File: config.mk
export PLATFORM = asap7
export DESIGN_NAME = isr_sequencer
export DESIGN_NICKNAME = d
export VERILOG_FILES = /design/src/rtl/isr_pkg.sv /design/src/rtl/isr_sequencer_context.sv /design/src/rtl/isr_sequencer.sv
export SDC_FILE = /design/constraint.sdc
export NUM_CORES = 1
export LEC_CHECK = 0
export ABC_AREA = 1
export BUFFER_PORTS_ARGS = -buffer_cell BUFx2_ASAP7_75t_R
export CORE_UTILIZATION = 48
export CORNER = TC
export DETAILED_ROUTE_END_ITERATION = 6
export PLACE_DENSITY = 0.77
export SYNTH_ARGS = -nofsm -noshare
export SYNTH_HDL_FRONTEND = slang
export SYNTH_SLANG_ARGS = --single-unit
File: constraint.sdc
# times in ps, capacitances in fF
create_clock -name clk -period 195 [get_ports clk]
set_input_delay 39 -clock clk [delete_from_list [all_inputs] [get_ports clk]]
set_output_delay 39 -clock clk [all_outputs]
set_load 0.5 [all_outputs]
File: src/rtl/isr_pkg.sv
// ---------------------------------------------------------------------------
// isr_pkg
//
// Shared definitions for the interrupt entry/exit sequencer:
//   - default PC/vector width and saved-flag width
//   - sequencer state encoding (IDLE=0, VECTOR=1, ISR=2, RETURN=3)
//   - small helpers used when decoding the registered state
// ---------------------------------------------------------------------------
package isr_pkg;

    // Default widths: 8-bit program counter / ISR vector, {overflow, zero}
    localparam int AW_DEFAULT = 8;
    localparam int FW_DEFAULT = 2;

    // Sequencer state encoding. Kept as plain constants so legacy code that
    // compares against raw 2-bit values keeps working.
    localparam int STATE_W = 2;
    typedef logic [STATE_W-1:0] state_t;

    localparam state_t ST_IDLE   = 2'd0;
    localparam state_t ST_VECTOR = 2'd1;
    localparam state_t ST_ISR    = 2'd2;
    localparam state_t ST_RETURN = 2'd3;

    // The two single-cycle states both redirect the PC and stall fetch.
    function automatic logic is_redirect_state(input state_t s);
        return (s == ST_VECTOR) || (s == ST_RETURN);
    endfunction

    // Next value of the global interrupt enable for one instruction
    // boundary. cli dominates when both are set in the same instruction.
    function automatic logic next_gie(input logic gie_cur,
                                      input logic boundary,
                                      input logic set_en,
                                      input logic clr_en);
        logic result;
        result = gie_cur;
        if (boundary) begin
            if (clr_en) begin
                result = 1'b0;
            end else if (set_en) begin
                result = 1'b1;
            end
        end
        return result;
    endfunction

endpackage

File: src/rtl/isr_sequencer_context.sv
// ---------------------------------------------------------------------------
// isr_context
//
// Interrupt context storage: the return address, the captured ISR vector and
// the ALU flags saved at interrupt entry. All three registers load together
// when capture is high and are wiped by the asynchronous clear, so a reset
// during an ISR leaves no stale context behind.
//
// Ports:
//   clk        in   system clock, rising edge
//   clr        in   asynchronous active-high clear
//   capture    in   load all context registers this edge
//   pc_in      in   AW  address to return to after the ISR
//   vec_in     in   AW  ISR entry address
//   flags_in   in   FW  ALU flags to preserve across the ISR
//   ret_pc     out  AW  saved return address
//   vec        out  AW  saved ISR vector
//   flags_sav  out  FW  saved ALU flags
// ---------------------------------------------------------------------------
module isr_context
    import isr_pkg::*;
#(
    parameter int AW = AW_DEFAULT,
    parameter int FW = FW_DEFAULT
) (
    input  logic          clk,
    input  logic          clr,
    input  logic          capture,
    input  logic [AW-1:0] pc_in,
    input  logic [AW-1:0] vec_in,
    input  logic [FW-1:0] flags_in,
    output logic [AW-1:0] ret_pc,
    output logic [AW-1:0] vec,
    output logic [FW-1:0] flags_sav
);

    // Context registers. They only change on an interrupt entry edge, which
    // is what makes vec_in a one-shot sample: later changes on the vector
    // bus have no effect until the next entry.
    always_ff @(posedge clk or posedge clr) begin
        if (clr) begin
            ret_pc    <= '0;
            vec       <= '0;
            flags_sav <= '0;
        end else if (capture) begin
            ret_pc    <= pc_in;
            vec       <= vec_in;
            flags_sav <= flags_in;
        end
    end

endmodule

File: src/rtl/isr_sequencer.sv
// ---------------------------------------------------------------------------
// isr_sequencer
//
// Single-level interrupt entry/exit sequencer sitting between the vectored
// priority interrupt controller and the CPU program counter. It waits for an
// instruction boundary with a pending, globally enabled interrupt, saves the
// return address and ALU flags, redirects the PC to the ISR vector, masks the
// priority encoder while the ISR runs, and on RETI restores PC and flags.
//
// Ports:
//   clk         in   system clock, rising edge
//   clr         in   asynchronous active-high reset
//   i_pending   in   interrupt pending from the interrupt controller
//   vec_in      in   AW  ISR address from the interrupt controller
//   pc_cur      in   AW  address of the next instruction to execute
//   flags_in    in   FW  current ALU flags
//   instr_done  in   one-cycle strobe, last cycle of an instruction
//   reti        in   current instruction is RETI (qualified by instr_done)
//   sei         in   set global interrupt enable (qualified by instr_done)
//   cli         in   clear global interrupt enable (qualified by instr_done)
//   irq_enable  out  enable for the interrupt controller
//   pc_load     out  CPU loads pc_next this edge
//   pc_next     out  AW  PC value to load
//   flags_load  out  CPU loads flags_out this edge
//   flags_out   out  FW  restored flags
//   hold        out  stall instruction fetch
//   irq_ack     out  one-cycle pulse while the vector is loaded
//   reti_err    out  one-cycle pulse after a RETI outside an ISR
//   in_isr      out  sequencer is in the ISR state
// ---------------------------------------------------------------------------
module isr_sequencer
    import isr_pkg::*;
#(
    parameter int AW = AW_DEFAULT,
    parameter int FW = FW_DEFAULT
) (
    input  logic          clk,
    input  logic          clr,
    input  logic          i_pending,
    input  logic [AW-1:0] vec_in,
    input  logic [AW-1:0] pc_cur,
    input  logic [FW-1:0] flags_in,
    input  logic          instr_done,
    input  logic          reti,
    input  logic          sei,
    input  logic          cli,
    output logic          irq_enable,
    output logic          pc_load,
    output logic [AW-1:0] pc_next,
    output logic          flags_load,
    output logic [FW-1:0] flags_out,
    output logic          hold,
    output logic          irq_ack,
    output logic          reti_err,
    output logic          in_isr
);

    state_t        state;
    state_t        state_nxt;
    logic          gie;
    logic          gie_nxt;
    logic          entry;
    logic          reti_in_idle;
    logic          reti_err_q;
    logic [AW-1:0] ret_pc;
    logic [AW-1:0] vec;
    logic [FW-1:0] flags_sav;

    // Entry decision uses the gie value from before this edge, so a cli in
    // the same instruction that ends at this boundary does not cancel the
    // interrupt; it only leaves gie cleared once the handler returns.
    assign entry        = (state == ST_IDLE) & i_pending & gie & instr_done;
    assign reti_in_idle = (state == ST_IDLE) & reti & instr_done;

    // Context storage, loaded on the entry edge only.
    isr_context #(
        .AW (AW),
        .FW (FW)
    ) u_context (
        .clk       (clk),
        .clr       (clr),
        .capture   (entry),
        .pc_in     (pc_cur),
        .vec_in    (vec_in),
        .flags_in  (flags_in),
        .ret_pc    (ret_pc),
        .vec       (vec),
        .flags_sav (flags_sav)
    );

    // Next-state logic. VECTOR and RETURN each last exactly one cycle; the
    // ISR state ignores i_pending entirely because nesting is not supported.
    // RETURN always goes back to IDLE, so a still-pending interrupt can only
    // be taken at a later boundary seen from IDLE.
    always_comb begin
        state_nxt = state;
        case (state)
            ST_IDLE: begin
                if (entry) begin
                    state_nxt = ST_VECTOR;
                end
            end
            ST_VECTOR: begin
                state_nxt = ST_ISR;
            end
            ST_ISR: begin
                if (reti && instr_done) begin
                    state_nxt = ST_RETURN;
                end
            end
            ST_RETURN: begin
                state_nxt = ST_IDLE;
            end
            default: begin
                state_nxt = ST_IDLE;
            end
        endcase
    end

    // Global interrupt enable follows sei/cli at every instruction boundary,
    // regardless of state.
    always_comb begin
        gie_nxt = next_gie(gie, instr_done, sei, cli);
    end

    // State, gie and the RETI-error pulse. A reset in any state abandons
    // the current interrupt context.
    always_ff @(posedge clk or posedge clr) begin
        if (clr) begin
            state      <= ST_IDLE;
            gie        <= 1'b0;
            reti_err_q <= 1'b0;
        end else begin
            state      <= state_nxt;
            gie        <= gie_nxt;
            reti_err_q <= reti_in_idle;
        end
    end

    // Output decode. Everything is a function of registered state and
    // registered context, so each strobe lasts exactly one cycle and none of
    // them depends combinationally on the CPU-side inputs.
    always_comb begin
        irq_enable = gie & (state == ST_IDLE);
        pc_load    = is_redirect_state(state);
        hold       = is_redirect_state(state);
        irq_ack    = (state == ST_VECTOR);
        flags_load = (state == ST_RETURN);
        in_isr     = (state == ST_ISR);
        reti_err   = reti_err_q;
        pc_next    = '0;
        flags_out  = '0;
        if (state == ST_VECTOR) begin
            pc_next = vec;
        end else if (state == ST_RETURN) begin
            pc_next   = ret_pc;
            flags_out = flags_sav;
        end
    end

`ifndef SYNTHESIS
    // Redirect strobes never stretch past one cycle and always stall fetch.
    a_ack_one_cycle : assert property (@(posedge clk) disable iff (clr)
        irq_ack |=> !irq_ack);
    a_load_holds : assert property (@(posedge clk) disable iff (clr)
        pc_load |-> hold);
    a_flags_with_pc : assert property (@(posedge clk) disable iff (clr)
        flags_load |-> pc_load);
`endif

endmodule

==> results of run 1 <==
[cell usage after synthesis]
cell type and n:
NOR2x1 3, NAND2x2 3, OR2x2 1, NAND3x2 1
NAND2x1 19, INVx1 24, AND2x2 3, BUFx16f 1
OAI21x1 18, BUFx12f 1, DFFASRHQNx1 22, BUFx10 1
AOI22x1 1, BUFx3 1, NAND3x1 18, INVx5 1
NOR2x2 1, TIEHIx1 1, BUFx2 2, AO22x1 8
BUFx6f 2, OAI22x1 1
[tightest hold or removal path, delay by kind of cell]
family | cells | cell delay [ps]
buffers and inverters | 1 | 16
AND/OR/NAND/NOR | 2 | 21
[power by group through the flow]
| stage | logic [mW] | registers, mW | clock network, mW |
|---|---|---|---|
| finish | 0.414 | 0.235 | 0.0607 |
| global route | 0.434 | 0.238 | 0.0653 |
| CTS | 0.400 | 0.235 | 0.0611 |
| detailed placement | 0.334 | 0.240 | 0 |
| global placement | 0.327 | 0.238 | 0 |
| floorplan | 0.242 | 0.242 | 0 |
[layer usage]
metal | track usage [%] | vias up | part of all wire, %
M1 | - | 584 | -
M2 | 15.5 | 819 | 31
M3 | 17.9 | 74 | 55
M4 | 1.85 | 30 | 7.0
M5 | 3.25 | 0 | 6.1
M6 | 0 | 0 | 0
M7 | 0 | - | 0
[cell usage in the layout (no fill, tap or decap), drive strengths merged, types with 3 or more instances in the layout]
cell and instances:
BUF 76, INV 26, DFFASRHQN 22, TIEHI 22, NAND2 22, NAND3 19
OAI21 18, AO22 8, NOR2 6, AND2 3
[how the worst max path moves through the flow]
| stage | to | slack [ps] | cells past startpoint |
|---|---|---|---|
| 2_1_floorplan | u_context.vec[3]$_DFFE_PP0P_ | -23 | 5 |
| 3_3_place_gp | pc_next[7] | -23 | 4 |
| 3_5_place_dp | pc_next[2] | -29 | 4 |
| 4_1_cts | pc_next[4] | -64 | 4 |
| 5_1_grt | pc_next[0] | -73 | 4 |
| 6_report | pc_next[4] | -67 | 4 |
[stage by stage]
stage	TNS (ps)	std cells
floorplan	-316	154
global placement	-226	250
detailed placement	-301	250
CTS	-1811	268
global route	-2160	271
finish	-1984	271
[what timing repair did]
item	CTS	global route
endpoints found under the hold margin	1	0
hold buffers	2	0
resized for setup	31	6
cloned	3	0
setup buffers	9	4
pin swaps	31	4
endpoints found under the setup margin	34	36
[flip-flops by register name, indices dropped and copies added, names as in the netlist]
name	count
gie	1
u_context.vec	8
u_context.flags_sav	2
reti_err	1
u_context.ret_pc	8
state	2
[layout make-up]
cell class | instances | area, µm²
Fill cell | 193 | 11.4
Multi-Input combinational cell | 79 | 9.97
Sequential cell | 22 | 8.34
Timing Repair Buffer | 73 | 6.69
Tap cell | 46 | 1.34
Inverter | 25 | 1.20
Tie cell | 22 | 0.962
Clock buffer | 3 | 0.219
Clock inverter | 1 | 0.0729
[logic make-up (layout without fill, tap and decap cells)]
kind of cell	Yosys count	in the layout	share of synthesized area (%)
buf+inv	33	102	12.1
simple gates	49	51	29.7
compound gates	28	28	16.9
other cells	1	22	0.215
flops	22	22	41.0
==> impl_metrics.py, run 1 <==
metrics = {
    "timing": {
        "min_period_ps": 262,
        "setup_violations": 35,
        "worst_pin_slew_ps": 67.5,
        "slew_violations": 0,
        "holdWs_ps": 5.60,
        "rsz0062_at_grt": "yes",
        "final_hold_viol_count": 0,
        "timing.fmax_ghz": 3.82,
        "skew_ps": 4.16,
        "relSlewSlack_pct": 78.9,
        "min_period_over_period_pct": 134,
        "setup_slack_ps": -66.7,
    },
    "worst_setup_path": {
        "critPathRequiredTime_ps": 156,
        "cp-start-kind": "register",
        "crit_chain": "INVx2 -> NOR2x2 -> AO22x1 -> BUFx3",
        "crit_slowest_cell": "DFFASRHQNx1",
        "ff2ff_path_depth": 8,
        "r2r-end": "u_context.ret_pc[7]$_DFFE_PP0P_",
        "cp-startpoint": "state[1]$_DFFE_PP0P_",
        "critPathMaxStageDelay_ps": 79,
        "crit_arrival_ps": 223,
        "critPathKind": "register to primary output",
        "r2r_slack_ps": -62,
        "r2r-start": "state[1]$_DFFE_PP0P_",
        "worst_setup_path_end_kind": "primary output",
        "crit_path_max_fanout": 5,
        "cp_top_family": "flip-flops",
        "cp_num_buf_inv": 2,
    },
    "pwr": {
        "comb_power_share_pct": 58.3,
        "p_total_mw": 0.710,
        "peakVddDrop_uv": 8330,
        "powerDensity_mw_per_mm2": 24700,
        "switching_share_pct": 40.2,
        "p_seq_share_pct": 33.1,
        "switchingPower_mw": 0.286,
        "cellLeakagePower_nw": 21.5,
        "p_int_mw": 0.425,
        "p_clk_share_pct": 8.5,
    },
    "clocking": {
        "cts_buffer_depth": 2,
        "cts.clk_slew.worst_paths_ps": 40,
        "worstSkewPairLatency_ps": 48,
        "cts_buffers": 3,
        "clockRootBuffer": "BUFx2",
        "cts.sinks": 22,
        "ctsHtreeMaxLevel": 1,
        "cts_tree": "built",
    },
    "worst_hold_path": {
        "min_to": "u_context.ret_pc[7]$_DFFE_PP0P_",
        "holdPathStages": 3,
        "hp-class": "primary input to register",
        "min_from": "pc_cur[7]",
    },
    "place": {
        "finalWeightedCongestion": 0.516,
        "dp_hpwl_um": 320,
        "place_area_um2": 26.1,
        "port_buffers": 41,
        "dpl_worst_slack_ps": -28.6,
    },
    "outcome": {
        "status": "finished, violations left",
        "violations": "negative setup slack",
    },
    "floorplan": {
        "rows": 23,
        "num_io_pins": 42,
        "die_x_um": 8.51,
        "initial_utilization_pct": 50.5,
        "die_height_um": 8.51,
        "dieArea_um2": 72.4,
        "core_region_area_um2": 40.2,
    },
    "synthesis": {
        "yosysSeqAreaShare_pct": 41.0,
        "syn_area_per_cell_um2": 0.153,
        "yosysTopAreaCell": "DFFASRHQNx1",
        "ys_ff_latch": 22,
        "synthCells": 133,
        "syn_area_um2": 20.3,
        "synthTopCellsByArea": "DFFASRHQNx1 41%, NAND3x1 14%, OAI21x1 10%",
        "yosysTopAreaCellShare_pct": 41.0,
        "yosysUniqueCellTypes": 22,
        "yosysWarnings": 1,
    },
    "global_routing": {
        "first_global_vias": 1542,
        "grt_overflow": 0,
        "grtUsageTotal_pct": 7.93,
        "grt_max_degree": 23,
        "grt_first_pass_wirelength_um": 695,
    },
    "finish": {
        "drive_gt1_share_pct": 43.1,
        "num_antenna_cells": 0,
        "areaGrowthSynthToFinish_pct": 41.7,
        "final_area_um2": 28.8,
        "final_util_pct": 71.6,
        "layout.nets": 251,
    },
    "route": {
        "antenna_left": 0,
        "drc": 0,
        "routed_wl_um": 428,
        "wl_m4_um": 30,
        "vias": 1507,
        "route.m3.wl_um": 237,
        "wire_per_inst_um": 1.58,
        "first_iter_violations": 19,
        "wl_m2_um": 133,
        "viasPerCell": 5.56,
        "first_pass_iters": 2,
    },
    "run": {
        "drv_cap": 0,
    },
}
Note: power is estimated with default switching activity, not from simulation.
==> run 2, diff against run 1 <==
--- a/config.mk
+++ b/config.mk
@@ -10,7 +10,7 @@
 export CORE_UTILIZATION = 48
 export CORNER = TC
 export DETAILED_ROUTE_END_ITERATION = 6
-export PLACE_DENSITY = 0.77
+export PLACE_DENSITY = 0.78
 export SYNTH_ARGS = -nofsm -noshare
 export SYNTH_HDL_FRONTEND = slang
 export SYNTH_SLANG_ARGS = --single-unit
==> constraint.sdc (replaced) <==
# times in ps, capacitances in fF
create_clock -name clk -period 230 [get_ports clk]
set_input_delay 46 -clock clk [delete_from_list [all_inputs] [get_ports clk]]
set_output_delay 46 -clock clk [all_outputs]
set_load 0.5 [all_outputs]
==> impl_metrics.py, run 2 (synthesis results as in run 1) <==
metrics = {
    "worst_setup_path": {
        "crit_arrival_ps": 217,
        "worst_setup_path_end_kind": "primary output",
        "critPathRequiredTime_ps": 184,
        "cp-start-kind": "register",
        "critPathKind": "register to primary output",
        "crit_path_max_fanout": 4,
    },
    "timing": {
        "finalSetupTns_ps": -395,
        "timing.fmax_ghz": 3.81,
        "rsz0062_at_grt": "yes",
        "relSlewSlack_pct": 78.9,
        "final_hold_viol_count": 0,
        "setup_slack_ps": -32.7,
        "setup_violations": 14,
        "skew_ps": 4.07,
        "holdWs_ps": 8.04,
        "min_period_ps": 263,
        "min_period_over_period_pct": 114,
        "slew_violations": 0,
        "worst_pin_slew_ps": 67.5,
    },
    "clocking": {
        "cts.clk_slew.worst_paths_ps": 38,
        "cts_buffer_depth": 2,
        "cts_buffers": 3,
        "cts_tree": "built",
        "worstSkewPairLatency_ps": 47,
        "ctsHtreeMaxLevel": 1,
        "cts.sinks": 22,
        "clockRootBuffer": "BUFx2",
    },
    "outcome": {
        "status": "finished, violations left",
        "violations": "negative setup slack",
    },
    "global_routing": {
        "grtUsageTotal_pct": 7.50,
        "grt_overflow": 0,
        "grt_first_pass_wirelength_um": 674,
        "grt_max_degree": 23,
        "first_global_vias": 1531,
    },
    "finish": {
        "top_regs": "u_context.ret_pc (8), u_context.vec (8)",
        "layout.nets": 239,
        "fill_cells": 206,
        "final_cell_mix": "32 x BUFx2, 26 x BUFx3, 22 x INVx1, 22 x DFFASRHQNx1, 22 x TIEHIx1",
        "areaGrowthSynthToFinish_pct": 34.9,
        "stdcell_count": 259,
        "final_common_cell": "BUFx2",
        "drive_gt1_share_pct": 39.0,
        "num_antenna_cells": 0,
    },
    "pwr": {
        "powerDensity_mw_per_mm2": 20900,
        "cellLeakagePower_nw": 19.2,
        "p_total_mw": 0.572,
        "peakVddDrop_uv": 7260,
    },
    "floorplan": {
        "initial_utilization_pct": 50.5,
        "rows": 23,
        "die_x_um": 8.51,
        "num_io_pins": 42,
        "die_height_um": 8.51,
        "core_region_area_um2": 40.2,
        "dieArea_um2": 72.4,
    },
    "route": {
        "first_iter_violations": 27,
        "routed_wl_um": 405,
        "first_pass_iters": 2,
        "vias": 1476,
        "drc": 0,
        "wire_per_inst_um": 1.56,
        "viasPerCell": 5.70,
        "antenna_left": 0,
    },
    "run": {
        "drv_cap": 0,
    },
    "place": {
        "finalWeightedCongestion": 0.493,
        "port_buffers": 41,
        "dp_hpwl_um": 292,
        "dp_cells": 241,
        "dpl_worst_slack_ps": -7.88,
    },
    "worst_hold_path": {
        "hp-class": "primary input to register",
    },
}
run 2: layout make-up:
class | count | area [µm²] | area share, %
Multi-Input combinational cell | 78 | 9.81 | 35.8
Sequential cell | 22 | 8.34 | 30.4
Timing Repair Buffer | 62 | 5.38 | 19.6
Tap cell | 46 | 1.34 | 4.89
Inverter | 25 | 1.18 | 4.31
Tie cell | 22 | 0.962 | 3.51
Clock buffer | 4 | 0.394 | 1.44
run 2: path summary, 6_finish.rpt:
path | from | slack (ps) | cells after the start | to
worst max-delay path | state[0]$_DFFE_PP0P_ | -33 | 5 | in_isr
worst min-delay path | instr_done | 8 | 2 | gie$_DFFE_PP0P_
worst max register to register | state[1]$_DFFE_PP0P_ | 9 | 6 | u_context.vec[0]$_DFFE_PP0P_
worst min register to register | u_context.vec[7]$_DFFE_PP0P_ | 63 | 3 | u_context.vec[7]$_DFFE_PP0P_
max in group asynchronous | clr | 187 | 3 | u_context.ret_pc[0]$_DFFE_PP0P_
min in group asynchronous | clr | 19 | 3 | state[1]$_DFFE_PP0P_
run 2: critical path, stage by stage, from the launching register on:
cell and delay, ps:
DFFASRHQNx1 72, BUFx6f 28, BUFx4f 23, NAND2x2 14, INVx1 11, BUFx2 20
run 2: stage by stage:
step | utilization (%) | cell area, µm²
3_5_place_dp | 62.2 | 25.0
2_1_floorplan | - | 21.2
4_1_cts | 67.3 | 27.1
3_3_place_gp | 62.2 | 25.0
6_report | 68.1 | 27.4
5_1_grt | 68.1 | 27.4
run 2: metal layers:
metal  wire [µm]  part of all wire (%)  GRT usage, %  up-vias
M7             0                     0             0        -
M5            33                   8.1          3.50        0
M6             0                     0             0        0
M2           130                    32          14.8      793
M3           205                    51          16.1       95
M1             -                     -             -      559
M4            36                   8.9          2.26       29
run 2: what timing repair did:
item / CTS / global route
hold buffers: 0 / 1
resized for setup: 22 / 3
gates cloned: 1 / 0
endpoints found under the setup margin: 32 / 25
hold endpoints to repair: 0 / 1
setup buffers: 11 / 2
pin swaps: 13 / 2
run 2: where the power goes:
| group | switching [mW] | leakage [nW] | total [mW] | internal [mW] |
|---|---|---|---|---|
| clock | 0.0342 | 0.443 | 0.0623 | 0.0281 |
| sequential | 0.0173 | 3.69 | 0.198 | 0.181 |
| combinational | 0.174 | 15.1 | 0.312 | 0.138 |
==> run 3, diff against run 2 <==
--- a/config.mk
+++ b/config.mk
@@ -7,10 +7,11 @@
 export LEC_CHECK = 0
 export ABC_AREA = 1
 export BUFFER_PORTS_ARGS = -buffer_cell BUFx2_ASAP7_75t_R
-export CORE_UTILIZATION = 48
+export CORE_UTILIZATION = 53
 export CORNER = TC
 export DETAILED_ROUTE_END_ITERATION = 6
-export PLACE_DENSITY = 0.78
+export PLACE_DENSITY = 0.82
+export REMOVE_ABC_BUFFERS = 1
 export SYNTH_ARGS = -nofsm -noshare
 export SYNTH_HDL_FRONTEND = slang
 export SYNTH_SLANG_ARGS = --single-unit
==> constraint.sdc (replaced) <==
# times in ps, capacitances in fF
create_clock -name clk -period 280 [get_ports clk]
set_input_delay 56 -clock clk [delete_from_list [all_inputs] [get_ports clk]]
set_output_delay 56 -clock clk [all_outputs]
set_load 0.5 [all_outputs]
==> impl_metrics.py, run 3 (synthesis results as in run 1) <==
metrics = {
    "worst_setup_path": {
        "crit_arrival_ps": 222,
        "cp-start-kind": "register",
        "crit_path_max_fanout": 11,
        "critPathKind": "register to primary output",
        "critPathRequiredTime_ps": 224,
        "worst_setup_path_end_kind": "primary output",
    },
    "global_routing": {
        "grt_max_degree": 23,
        "grt_first_pass_wirelength_um": 614,
        "grtUsageTotal_pct": 7.08,
        "grt_overflow": 0,
        "first_global_vias": 1474,
    },
    "timing": {
        "worst_pin_slew_ps": 196,
        "relSlewSlack_pct": 38.8,
        "setup_violations": 0,
        "min_period_over_period_pct": 99.2,
        "slew_violations": 0,
        "skew_ps": 3.58,
        "min_period_ps": 278,
        "holdWs_ps": 12.4,
        "rsz0062_at_grt": "yes",
        "final_hold_viol_count": 0,
        "timing.fmax_ghz": 3.60,
    },
    "clocking": {
        "cts_tree": "built",
        "ctsHtreeMaxLevel": 1,
        "worstSkewPairLatency_ps": 47,
        "cts_buffer_depth": 2,
        "clockRootBuffer": "BUFx2",
        "hold_buffers": 0,
        "cts_buffers": 3,
        "cts.clk_slew.worst_paths_ps": 36,
        "cts.sinks": 22,
    },
    "finish": {
        "drive_gt1_share_pct": 33.5,
        "areaGrowthSynthToFinish_pct": 26.0,
        "layout.nets": 227,
        "stdcell_count": 244,
        "num_antenna_cells": 0,
        "final_cell_mix": "41 x BUFx2, 23 x INVx1, 22 x DFFASRHQNx1, 22 x TIEHIx1, 19 x NAND2x1",
        "final_area_um2": 25.6,
        "final_common_cell": "BUFx2",
        "top_regs": "u_context.ret_pc (8), u_context.vec (8)",
    },
    "route": {
        "first_iter_violations": 38,
        "wl_m2_um": 115,
        "first_pass_iters": 2,
        "viasPerCell": 5.69,
        "route.m3.wl_um": 198,
        "antenna_left": 0,
        "drc": 0,
        "routed_wl_um": 383,
        "wire_per_inst_um": 1.57,
        "vias": 1389,
        "wl_m4_um": 44,
    },
    "place": {
        "place_area_um2": 24.7,
        "finalWeightedCongestion": 0.481,
        "port_buffers": 41,
        "dp_cells": 236,
        "dp_hpwl_um": 288,
    },
    "floorplan": {
        "num_io_pins": 42,
        "die_x_um": 8.19,
        "rows": 22,
        "core_region_area_um2": 36.6,
        "initial_utilization_pct": 55.6,
        "die_height_um": 8.19,
        "dieArea_um2": 67.1,
    },
    "pwr": {
        "powerDensity_mw_per_mm2": 16500,
        "peakVddDrop_uv": 5750,
        "cellLeakagePower_nw": 16.2,
    },
    "worst_hold_path": {
        "hp-class": "primary input to register",
    },
    "run": {
        "drv_cap": 0,
    },
    "outcome": {
        "status": "finished, final reports clean",
    },
}
## run 3: what timing repair did
| action | 4_1_cts | 5_1_grt |
|---|---|---|
| pin swaps | 3 | 9 |
| cloned | 0 | 0 |
| endpoints found under the setup margin | 10 | 9 |
| gates resized for setup | 2 | 5 |
| setup buffers | 4 | 1 |
## run 3: report_power, final
part	leakage (nW)	internal, mW	switching [mW]
clock	0.205	0.0113	0.0272
sequential	3.69	0.149	0.0144
combinational	12.4	0.0887	0.133
## run 3: final timing paths
path                       slack [ps]                       startpoint                               to  depth (start not counted)
min reg2reg                        64  u_context.ret_pc[3]$_DFFE_PP0P_  u_context.ret_pc[3]$_DFFE_PP0P_                          3
max reg2reg                        28             state[0]$_DFFE_PP0P_     u_context.vec[5]$_DFFE_PP0P_                          6
max in group asynchronous         194                              clr  u_context.ret_pc[5]$_DFFE_PP0P_                          2
min                                12                              cli                  gie$_DFFE_PP0P_                          2
max                                 2             state[1]$_DFFE_PP0P_                       pc_next[7]                          4
min in group asynchronous          53                              clr     u_context.vec[4]$_DFFE_PP0P_                          2
## run 3: worst max-delay path: stages, from the launching register on
cell and delay [ps]:
DFFASRHQNx1 72, BUFx3 29, NOR2x2 22, AO22x1 32, BUFx2 19
## run 3: metrics by stage
step | setup WS (ps) | utilization, % | TNS (ps) | power (mW)
6_report | 2.17 | 70.1 | 0 | 0.424
5_1_grt | -4.87 | 70.1 | -11.7 | 0.438
4_1_cts | 2.53 | 69.6 | 0 | 0.419
3_5_place_dp | 40.8 | 67.5 | 0 | 0.371
3_3_place_gp | 47.1 | 67.5 | 0 | 0.365
2_1_floorplan | 48.2 | - | 0 | 0.320
## run 3: cell type report
cell class              instances  area, µm²
tie cells                      22      0.962
clock buffers                   3      0.219
flip-flops and latches         22       8.34
fillers                       197       10.9
repair buffers                 51       4.05
inverters                      25       1.17
well taps                      44       1.28
multi-input cells              77       9.59
## run 3: routing by layer
| metal | global-route usage (%) | up-vias | share of wire, % |
|---|---|---|---|
| M1 | - | 533 | - |
| M5 | 2.84 | 0 | 6.3 |
| M7 | 0 | - | 0 |
| M4 | 3.32 | 26 | 11 |
| M6 | 0 | 0 | 0 |
| M2 | 12.5 | 735 | 30 |
| M3 | 15.9 | 95 | 52 |
